**src/rtl/cpu_run_ctrl.sv**
```systemverilog
// cpu_run_ctrl: sequences the CPU reset pulse and gates execution until halt, PC self-loop or cycle budget
module cpu_run_ctrl #(
    parameter int RST_HOLD_CYCLES = 1,
    parameter int MAX_CYCLES      = 50,
    parameter int HALT_STABLE     = 2,
    parameter int PC_W            = 32,
    parameter int CNT_W           = 16
) (
    input  logic             i_clk,
    input  logic             i_rst_n,
    input  logic             i_start,
    input  logic             i_halt,
    input  logic [PC_W-1:0]  i_pc,
    output logic             o_cpu_rst,
    output logic             o_cpu_en,
    output logic             o_running,
    output logic             o_done,
    output logic             o_timeout,
    output logic [CNT_W-1:0] o_cycles,
    output logic [PC_W-1:0]  o_final_pc
);
    localparam int HOLD_W  = $clog2(RST_HOLD_CYCLES) + 1;
    localparam int STALL_W = $clog2(HALT_STABLE + 1) + 1;

    typedef enum logic [1:0] {IDLE, RESET, RUN, DONE} state_t;

    state_t             state, state_nxt;
    logic [HOLD_W-1:0]  hold;
    logic [STALL_W-1:0] stall, stall_nxt;
    logic [PC_W-1:0]    prev_pc;
    logic               first;
    logic [CNT_W-1:0]   cycles_nxt;
    logic               by_halt, by_stall, by_budget, launch, finish;

    assign o_cpu_rst = (state == IDLE) || (state == RESET);
    assign o_cpu_en  = state == RUN;
    assign o_running = (state == RESET) || (state == RUN);
    assign o_done    = state == DONE;

    // state register
    always_ff @(posedge i_clk or negedge i_rst_n) begin
        if (!i_rst_n) state <= IDLE;
        else          state <= state_nxt;
    end

    // next state plus the three termination conditions of a RUN cycle
    always_comb begin
        state_nxt  = state;
        launch     = 1'b0;
        finish     = 1'b0;
        stall_nxt  = (!first && i_pc == prev_pc) ? stall + 1'b1 : '0;
        cycles_nxt = &o_cycles ? o_cycles : o_cycles + 1'b1;
        by_halt    = i_halt;
        by_stall   = stall_nxt == STALL_W'(HALT_STABLE);
        by_budget  = (MAX_CYCLES != 0) && (cycles_nxt == CNT_W'(MAX_CYCLES));
        case (state)
            IDLE, DONE: if (i_start) begin
                state_nxt = RESET;
                launch    = 1'b1;
            end
            RESET: if (hold == '0) state_nxt = RUN;
            RUN: if (by_halt || by_stall || by_budget) begin
                state_nxt = DONE;
                finish    = 1'b1;
            end
            default: state_nxt = IDLE;
        endcase
    end

    // hold/stall bookkeeping and registered status; halt or stall wins over timeout
    always_ff @(posedge i_clk or negedge i_rst_n) begin
        if (!i_rst_n) begin
            hold       <= '0;
            stall      <= '0;
            prev_pc    <= '0;
            first      <= 1'b0;
            o_timeout  <= 1'b0;
            o_cycles   <= '0;
            o_final_pc <= '0;
        end else if (launch) begin
            hold       <= HOLD_W'(RST_HOLD_CYCLES - 1);
            o_timeout  <= 1'b0;
            o_cycles   <= '0;
            o_final_pc <= '0;
        end else if (state == RESET) begin
            hold  <= hold - 1'b1;
            stall <= '0;
            first <= 1'b1;
        end else if (state == RUN) begin
            o_cycles <= cycles_nxt;
            prev_pc  <= i_pc;
            stall    <= stall_nxt;
            first    <= 1'b0;
            if (finish) begin
                o_final_pc <= i_pc;
                o_timeout  <= by_budget && !by_halt && !by_stall;
            end
        end
    end
endmodule

```
**config.mk**
```make
export PLATFORM = asap7
export DESIGN_NAME = cpu_run_ctrl
export DESIGN_NICKNAME = d
export VERILOG_FILES = /design/src/rtl/cpu_run_ctrl.sv
export SDC_FILE = /design/constraint.sdc
export NUM_CORES = 1
export LEC_CHECK = 0
export BUFFER_PORTS_ARGS = -buffer_cell BUFx2_ASAP7_75t_R
export CAP_MARGIN = 20
export CORE_ASPECT_RATIO = 0.5
export CORE_MARGIN = 0.75
export CORE_UTILIZATION = 50
export CORNER = TC
export CTS_CLUSTER_SIZE = 40
export DETAILED_ROUTE_END_ITERATION = 12
export GPL_ROUTABILITY_DRIVEN = 0
export PLACE_DENSITY = 0.84
export REMOVE_ABC_BUFFERS = 1
export SLEW_MARGIN = 20
export SYNTH_ARGS = -nofsm -noshare
export SYNTH_HDL_FRONTEND = slang
export SYNTH_SLANG_ARGS = --single-unit
export TNS_END_PERCENT = 50
```
**constraint.sdc**
```tcl
# times in ps, capacitances in fF
create_clock -name i_clk -period 480 [get_ports i_clk]
set_input_delay 120 -clock i_clk [delete_from_list [all_inputs] [get_ports i_clk]]
set_output_delay 120 -clock i_clk [all_outputs]
set_load 1 [all_outputs]
```
==> metrics, run 1 <==
Synth area leader=DFFASRHQNx1; Seq/Total Area, Yosys=46.9%; CP Capture Type=output port; final hold violation count=0; CP arrival=325 ps; setup TNS=0 ps; PortBufs=88; Synth Instances=486; Tmin final=445 ps; Max Freq=2250 MHz; status=completed; ANT cells=0; Yosys reg bits=88; Power Total=1.01 mW; Max-slew headroom=49.2%; Root Buffer=BUFx4; Post-synth top cells=DFFASRHQNx1, INVx1, NOR2x1; nets=692; largest net degree at the start of global routing=48; Initial Utilization=50.4%; Pwr Density=12100 mW/mm^2; CTS tree=built; fin area=83.6 sq um; total track usage=9.65%; synthesized cell area=71.1 sq um; post-place instance area=81.9 sq um; worst-case hold slack=56.8 ps; post-synthesis async set-or-reset flop share=100%; Die Ht=9.93 um; setup skew after layout=5.47 ps; Required @ worst endpoint=360 ps; CP Class=register to output port; Via Count=5312; Placed Cells=707; die area=182 sq um; VDD IR max=2.68 mV; Detailed Routing Iterations Pass 1=2; RSZ-0062 raised after global routing=false; Max FO, Critical Path=30; DP Wirelength=1010 um; Synth Warn #=1; Non-Filler Instances=723; Post-DRT Antenna Nets=0; WL per Instance=1.97 um; Area Growth Syn to Fin=17.6%; final worst-path cycle share=92.7%; GRT overflow=0; initial DRC count=90; Setup crit start kind=register; Std-Cell Rows=31; worst skew pair latency=66 ps; count of hold-fix buffers inserted at cts=0; syn avg cell area=0.146 sq um; vias in the first global route=4884; count of cell types in the netlist=32; most frequent cell after synthesis=DFFASRHQNx1; DRC errors left=0; Ports=89; WL final=1430 um; Yosys top cell area share=46.9%; Final Max Tran Viols=0; worst-margin pin slew=163 ps; core region area=141 sq um; commonest register cell after synthesis=DFFASRHQNx1; Setup Buffers After CTS=0; Vias/cell=7.35; max-cap violations=0; clk slew on worst S/H paths=26 ps; Max H-tree Level=3; Synth area leaders=DFFASRHQNx1, NOR2x1, AO21x1; Sink Count=88; first-pass GRT wire length=2300 um; total CTS buffers=9; Lkg Pwr=58.8 nW; Final setup viols=0; fraction of layout cells with a size suffix above 1=34.5%; Hold WC Path Type=register to register; die span in x=18.4 um; CTS resizes=0; Max Root-Sink Buffers=2; # fillers=723
-- report_power, final --
group	leakage, nW	internal, mW	switching, mW
combinational	43.0	0.261	0.239
clock	1.75	0.0424	0.0801
sequential	14.0	0.318	0.0734
total	58.8	0.621	0.393
-- path summary, 6_finish.rpt --
kind / end / start / slack [ps] / depth (start not counted)
worst max-delay path: o_cpu_en / state[1]$_DFFE_PN0P_ / 35 / 4
worst min-delay path: hold$_DFFE_PN0P_ / hold$_DFFE_PN0P_ / 57 / 1
worst max register to register: o_final_pc[8]$_DFFE_PN0P_ / o_cycles[4]$_DFFE_PN0P_ / 38 / 8
worst min register to register: hold$_DFFE_PN0P_ / hold$_DFFE_PN0P_ / 57 / 1
max in group asynchronous: hold$_DFFE_PN0P_ / i_rst_n / 305 / 2
min in group asynchronous: o_final_pc[21]$_DFFE_PN0P_ / i_rst_n / 65 / 1
-- through the flow --
step	util [%]	worst slack [ps]
floorplan	-	-276
global placement	58.1	34.1
detailed placement	58.1	28.1
CTS	59.3	33.7
global route	59.3	16.5
finish	59.3	34.9
-- worst max-delay path: stages, from the launching register on --
cell and delay [ps]:
DFFASRHQNx1 62, INVx1 16, NAND2x1 56, INVx2 79
BUFx2 43
-- cell type report --
| type | count | area [sq um] | area share [%] |
|---|---|---|---|
| Timing Repair Buffer | 101 | 7.80 | 9.33 |
| Inverter | 65 | 2.86 | 3.42 |
| Clock buffer | 10 | 0.991 | 1.19 |
| Clock inverter | 6 | 0.729 | 0.872 |
| Tap cell | 62 | 1.81 | 2.16 |
| Sequential cell | 88 | 33.4 | 39.9 |
| Tie cell | 88 | 3.85 | 4.60 |
| Multi-Input combinational cell | 303 | 32.2 | 38.5 |
-- logic make-up after synthesis --
group | synth area share [%]
AO/OA/AOI/OAI | 22.3
AND/OR/NAND/NOR | 15.0
buffers and inverters | 7.69
flip-flops | 46.9
XOR/XNOR | 7.24
adder cells (fa/ha/maj) | 0.738
other | 0.0615
-- sequential cells by signal (all words and copies together) (netlist names) --
signal,flops
first,1
hold,1
o_cycles,16
o_final_pc,32
o_timeout,1
prev_pc,32
stall,3
state,2
-- routing by layer --
metal,vias to the layer above,global-route usage [%],wire [um]
M7,-,0,0
M6,0,0,0
M5,0,3.12,55
M4,73,2.65,162
M3,397,19.5,702
M2,2946,22.0,507
M1,1896,-,-
-- layout by cell type, fill, tap and decap left out, drive strengths merged --
cell	count
AND2	2
AND3	10
AND4	8
AND5	4
AO21	82
AO22	6
AO221	1
AO32	10
AOI21	3
AOI22	2
BUF	111
CKINVDC	1
DFFASRHQN	88
INV	70
MAJ	4
NAND2	6
NOR2	65
NOR3	1
OA21	7
OA211	30
OA22	1
OAI21	10
OR2	5
OR3	7
OR4	5
OR5	2
TIEHI	88
XNOR2	4
XOR2	28
Note: power is estimated with default switching activity, not from simulation.
==> run 2: changes to the inputs <==
--- a/config.mk
+++ b/config.mk
@@ -9,12 +9,12 @@
 export CAP_MARGIN = 20
 export CORE_ASPECT_RATIO = 0.5
 export CORE_MARGIN = 0.75
-export CORE_UTILIZATION = 50
+export CORE_UTILIZATION = 40
 export CORNER = TC
 export CTS_CLUSTER_SIZE = 40
 export DETAILED_ROUTE_END_ITERATION = 12
 export GPL_ROUTABILITY_DRIVEN = 0
-export PLACE_DENSITY = 0.84
+export PLACE_DENSITY = 0.72
 export REMOVE_ABC_BUFFERS = 1
 export SLEW_MARGIN = 20
 export SYNTH_ARGS = -nofsm -noshare
==> run 2 against run 1 <==
Against the previous run:
- sequential share of layout area is 0.090 points lower
- critical endpoint is now o_final_pc[11]$_DFFE_PN0P_
- first-iteration DRC count is 110% higher
- sequential power is 1% higher
- sequential cell count stayed put
==> metrics, run 2 (synthesis gave the netlist of run 1 again) <==
worst skew pair latency=67 ps (about the same); Pint=0.633 mW (+1.9%); Clock Power Share=13.1% (+1.0 points); largest net degree at the start of global routing=77 (+60%); # fillers=868 (+20%); vias in the first global route=4832 (-1.1%); Max FO, Critical Path=20 (-33%); most frequent cells in the layout=DFFASRHQNx1, TIEHIx1, BUFx2; Final setup viols=0 (unchanged); Switch Pwr=0.393 mW (about the same); Std-Cell Rows=34 (+9.7%); clk slew on worst S/H paths=28 ps (+3 ps); setup skew after layout=5.51 ps (+0.0391 ps); Initial Utilization=41.2% (-9.2 points); Placed Cells=712 (+0.71%); PortBufs=88 (unchanged); Setup crit start kind=register; Max H-tree Level=3 (unchanged); GRT overflow=0 (unchanged); core region area=173 sq um (+22%); total track usage=8.05% (-1.6 points); total CTS buffers=9 (unchanged); die area=222 sq um (+22%); Die Ht=10.9 um (+10%); Final WS setup=27.7 ps (-7.20 ps); post-place instance area=82.0 sq um (+0.11%); DP Worst Slack=29.8 ps (+1.71 ps); Seq pwr share=38.5% (about the same); DP Wirelength=1010 um (about the same); CP arrival=501 ps (+176 ps); max-cap violations=0 (unchanged); Tmin final=452 ps (+7.20 ps); CTS tree=built; CP Capture Type=register; DRC errors left=0 (unchanged); Non-Filler Instances=728 (+0.69%); WL final=1450 um (+1.7%); final worst-path cycle share=94.2% (+1.5 points); Root Buffer=BUFx4; Max-slew headroom=45.3% (-3.9 points); ANT cells=0 (unchanged); fraction of layout cells with a size suffix above 1=34.5% (+0.052 points); Max Root-Sink Buffers=2 (unchanged); Via Count=5173 (-2.6%); Area Growth Syn to Fin=17.9%; fin area=83.8 sq um (+0.23%); Hold WC Path Type=input port to asynchronous set/reset pin; Sw Share=38.3% (-0.45 points); Post-DRT Antenna Nets=0 (unchanged); VDD IR max=3.76 mV (+40%); worst-margin pin slew=175 ps (+12.6 ps); nets=691 (-0.14%); first-pass GRT wire length=2330 um (+1.5%); Pwr Density=12200 mW/mm^2 (+0.93%); Power Total=1.03 mW (+1.2%); Required @ worst endpoint=529 ps (+169 ps); RSZ-0062 raised after global routing=false; Detailed Routing Iterations Pass 1=4 (+2); final hold violation count=0 (unchanged); count of hold-fix buffers inserted at cts=0 (unchanged); initial DRC count=189 (+110%); WL per Instance=1.99 um (+0.98%); Vias/cell=7.11 (-3.3%); die span in x=20.4 um (+11%); power share of the combinational group=48.4% (-0.9 points); Lkg Pwr=59.1 nW (+0.62%); Max Freq=2210 MHz (-1.6%); Ports=89 (unchanged); Largest regs=o_final_pc: 32 flops, prev_pc: 32 flops, o_cycles: 16 flops; Sink Count=88 (unchanged); CP Class=register to register; status=completed; Final Max Tran Viols=0 (unchanged)
-- run 2: cell type report --
cell class,count,area [sq um],share of cell area (%)
tap,68,1.98,2.37
inverter,65,2.86,3.41
tie,88,3.85,4.59
timing repair buffer,100,7.71,9.20
clock buffer,11,1.30,1.55
clock inverter,5,0.467,0.557
multi-input combinational,303,32.3,38.5
sequential,88,33.4,39.8
-- run 2: timing repair --
item	CTS	global route
resized for setup	0	1
endpoints found under the setup margin	0	1
setup buffers	0	0
-- run 2: power groups by stage --
| stage | registers, mW | logic [mW] | clock network (mW) |
|---|---|---|---|
| detailed placement | 0.401 | 0.496 | 0 |
| floorplan | 0.398 | 0.375 | 0 |
| finish | 0.395 | 0.497 | 0.135 |
| global placement | 0.399 | 0.492 | 0 |
| global route | 0.401 | 0.524 | 0.142 |
| CTS | 0.395 | 0.498 | 0.136 |
-- run 2: per-stage QoR --
stage	util [%]	hold slack (ps)	TNS, ps
floorplan	-	55.1	-12984
global placement	47.5	56.4	0
detailed placement	47.5	56.8	0
CTS	48.5	44.8	0
global route	48.6	42.3	0
finish	48.6	45.9	0
-- run 2: routing by layer --
layer / up-vias / routed length (um) / track usage [%]
M1: 1894 / - / -
M2: 2892 / 569 / 19.1
M3: 308 / 703 / 15.8
M4: 79 / 124 / 2.36
M5: 0 / 53 / 2.28
M6: 0 / 0 / 0
M7: - / 0 / 0
-- run 2: final timing paths --
kind,start,endpoint,slack [ps],cells past startpoint
max in group asynchronous,i_rst_n,prev_pc[3]$_DFFE_PN0P_,323,2
max,o_cycles[3]$_DFFE_PN0P_,o_final_pc[11]$_DFFE_PN0P_,28,8
max reg2reg,o_cycles[3]$_DFFE_PN0P_,o_final_pc[11]$_DFFE_PN0P_,28,8
min in group i_clk,hold$_DFFE_PN0P_,hold$_DFFE_PN0P_,55,1
min reg2reg,hold$_DFFE_PN0P_,hold$_DFFE_PN0P_,55,1
min,i_rst_n,o_cycles[5]$_DFFE_PN0P_,46,1
-- run 2: critical path: stages (launching register included) --
cell,delay (ps)
DFFASRHQNx1,77
OR5x1,79
OR2x2,45
OR5x1,62
XNOR2x1,28
AND5x2,32
OAI21x1,39
BUFx6f,38
AO22x2,26
==> run 3: changes to the inputs <==
--- a/config.mk
+++ b/config.mk
@@ -7,7 +7,7 @@
 export LEC_CHECK = 0
 export BUFFER_PORTS_ARGS = -buffer_cell BUFx2_ASAP7_75t_R
 export CAP_MARGIN = 20
-export CORE_ASPECT_RATIO = 0.5
+export CORE_ASPECT_RATIO = 0.9
 export CORE_MARGIN = 0.75
 export CORE_UTILIZATION = 40
 export CORNER = TC
==> run 3 against run 2 <==
Against the previous run:
- clock-buffer cell count rose by 1
- worst setup slack hardly changed
- critical path depth grew 1
- worst hold slack gained 9.8 ps
- total power is 0.36% higher
- combinational power is essentially flat
- sequential power about the same
- global-route usage increased by 0.34 points
- sequential share of layout area down 0.49 points
- critical endpoint is now o_final_pc[25]$_DFFE_PN0P_
- fmax is essentially flat
- largest cell class unchanged
- first-iteration DRC count fell by 21%
- via count up 0.35%
==> metrics, run 3 (synthesis gave the netlist of run 1 again) <==
status=completed; CP Class=register to register; WL per Instance=1.98 um (-0.65%); # fillers=896 (+3.2%); slack of the worst reg-to-reg path=28 ps (about the same); power share of the combinational group=48.3% (about the same); Ports=89 (unchanged); total track usage=8.39% (+0.34 points); Final Max Tran Viols=0 (unchanged); crit path from=o_cycles[3]$_DFFE_PN0P_; DRC errors left=0 (unchanged); PortBufs=88 (unchanged); fraction of layout cells with a size suffix above 1=34.7% (+0.15 points); Vias/cell=6.88 (-3.2%); Max-slew headroom=32.0% (-13 points); Max Freq=2210 MHz (about the same); final worst-path cycle share=94.2% (about the same); Max H-tree Level=3 (unchanged); Clock Power Share=13.3% (+0.2 points); max-cap violations=0 (unchanged); RSZ-0062 raised after global routing=false; Tmin final=452 ps (-0.0483 ps); worst-margin pin slew=218 ps (+42.4 ps); nets=694 (+0.43%); Final Util=48.6% (+0.074 points); Max FO, Critical Path=23 (+15%); Power Total=1.03 mW (+0.36%); final hold violation count=0 (unchanged); Initial Utilization=40.8% (-0.44 points); Via Count=5191 (+0.35%); worst skew pair latency=67 ps (about the same); Root Buffer=BUFx4; worst r2r path cells=9 (+1); largest net degree at the start of global routing=65 (-16%); Setup crit start kind=register; WL final=1500 um (+3.0%); Critical Path Sink=o_final_pc[25]$_DFFE_PN0P_; CTS tree=built; setup TNS=0 ps (unchanged); Setup Buffers After CTS=0 (unchanged); Detailed Routing Iterations Pass 1=4 (unchanged); core region area=174 sq um (+1.1%); most frequent cells in the layout=BUFx2, DFFASRHQNx1, TIEHIx1; Sw Share=38.1% (-0.14 points); Pwr Density=12100 mW/mm^2 (-0.87%); worst-case hold slack=55.6 ps (+9.77 ps); Switch Pwr=0.393 mW (about the same); Top cell by count, worst path=BUFx3; Die Ht=14.1 um (+29%); Largest regs=o_final_pc: 32 flops, prev_pc: 32 flops, o_cycles: 16 flops; Area Growth Syn to Fin=19.3%; clk slew on worst S/H paths=27 ps (-2 ps); Lkg Pwr=59.3 nW (+0.33%); slowest CP cell=DFFASRHQNx1; Max Root-Sink Buffers=2 (unchanged); Hold WC Path Type=register to register; Pint=0.637 mW (+0.59%); Seq pwr share=38.4% (about the same); Final setup viols=0 (unchanged); CP arrival=501 ps (about the same); CP Capture Type=register; initial DRC count=149 (-21%); vias in the first global route=4886 (+1.1%); count of hold-fix buffers inserted at cts=0 (unchanged); CTS resizes=0 (unchanged); first-pass GRT wire length=2370 um (+1.7%); setup skew after layout=4.69 ps (-0.825 ps); VDD IR max=3.53 mV (-6.3%); die span in x=15.6 um (-24%); DP Wirelength=1060 um (+4.7%); die area=220 sq um (-1.1%); worst-path cell chain=OR5x1, BUFx3, OR4x1, NOR2x1, NOR3x1, AND5x2, OAI21x1, BUFx3, AO21x2; reg2reg end=o_final_pc[25]$_DFFE_PN0P_; crit-path max cell delay=77 ps (-2 ps); Required @ worst endpoint=529 ps (about the same); ANT cells=0 (unchanged); total CTS buffers=9 (unchanged); worst r2r src=o_cycles[3]$_DFFE_PN0P_; Post-DRT Antenna Nets=0 (unchanged); Sink Count=88 (unchanged); GRT overflow=0 (unchanged); Std-Cell Rows=46 (+35%)
run 3: metrics by stage:
stage | std cells | instance area (sq um) | setup slack, ps
finish | 755 | 84.8 | 27.8
global route | 755 | 84.8 | 14.3
CTS | 755 | 84.8 | 31.9
detailed placement | 739 | 82.8 | 28.4
global placement | 739 | 82.8 | 32.8
floorplan | 544 | 72.3 | -276
run 3: cell type report:
cell class,count,area [sq um],area share (%)
well taps,92,2.68,3.16
flip-flops and latches,88,33.4,39.3
clock buffers,12,1.40,1.65
multi-input cells,303,32.2,38.0
repair buffers,103,7.86,9.26
clock inverters,4,0.612,0.722
tie cells,88,3.85,4.54
inverters,65,2.86,3.37
run 3: power groups by stage:
stage	combinational, mW	clock (mW)	sequential (mW)
final	0.497	0.137	0.395
after global routing	0.523	0.146	0.401
after CTS	0.499	0.139	0.395
after detailed placement	0.497	0	0.401
after global placement	0.491	0	0.399
after floorplan	0.375	0	0.398
run 3: layer usage:
| layer | share of wire (%) | global-route usage (%) | wire length [um] | vias up |
|---|---|---|---|---|
| M4 | 11 | 3.16 | 162 | 47 |
| M5 | 2.5 | 1.85 | 37 | 0 |
| M3 | 49 | 16.7 | 728 | 355 |
| M2 | 38 | 19.4 | 566 | 2888 |
| M1 | - | - | - | 1901 |
| M7 | 0 | 0 | 0 | - |
| M6 | 0 | 0 | 0 | 0 |
run 3: worst min-delay path by stage:
stage / start / depth (start not counted) / endpoint / slack, ps
global placement: hold$_DFFE_PN0P_ / 1 / hold$_DFFE_PN0P_ / 56
global route: hold$_DFFE_PN0P_ / 1 / hold$_DFFE_PN0P_ / 57
detailed placement: hold$_DFFE_PN0P_ / 1 / hold$_DFFE_PN0P_ / 57
floorplan: hold$_DFFE_PN0P_ / 1 / hold$_DFFE_PN0P_ / 55
finish: hold$_DFFE_PN0P_ / 1 / hold$_DFFE_PN0P_ / 56
CTS: hold$_DFFE_PN0P_ / 1 / hold$_DFFE_PN0P_ / 56
run 3: critical path: cells and delay by family, from the launching register on:
| family | cells | cell delay, ps |
|---|---|---|
| simple gates | 5 | 224 |
| flops | 1 | 77 |
| buf+inv | 2 | 75 |
| compound gates | 2 | 51 |
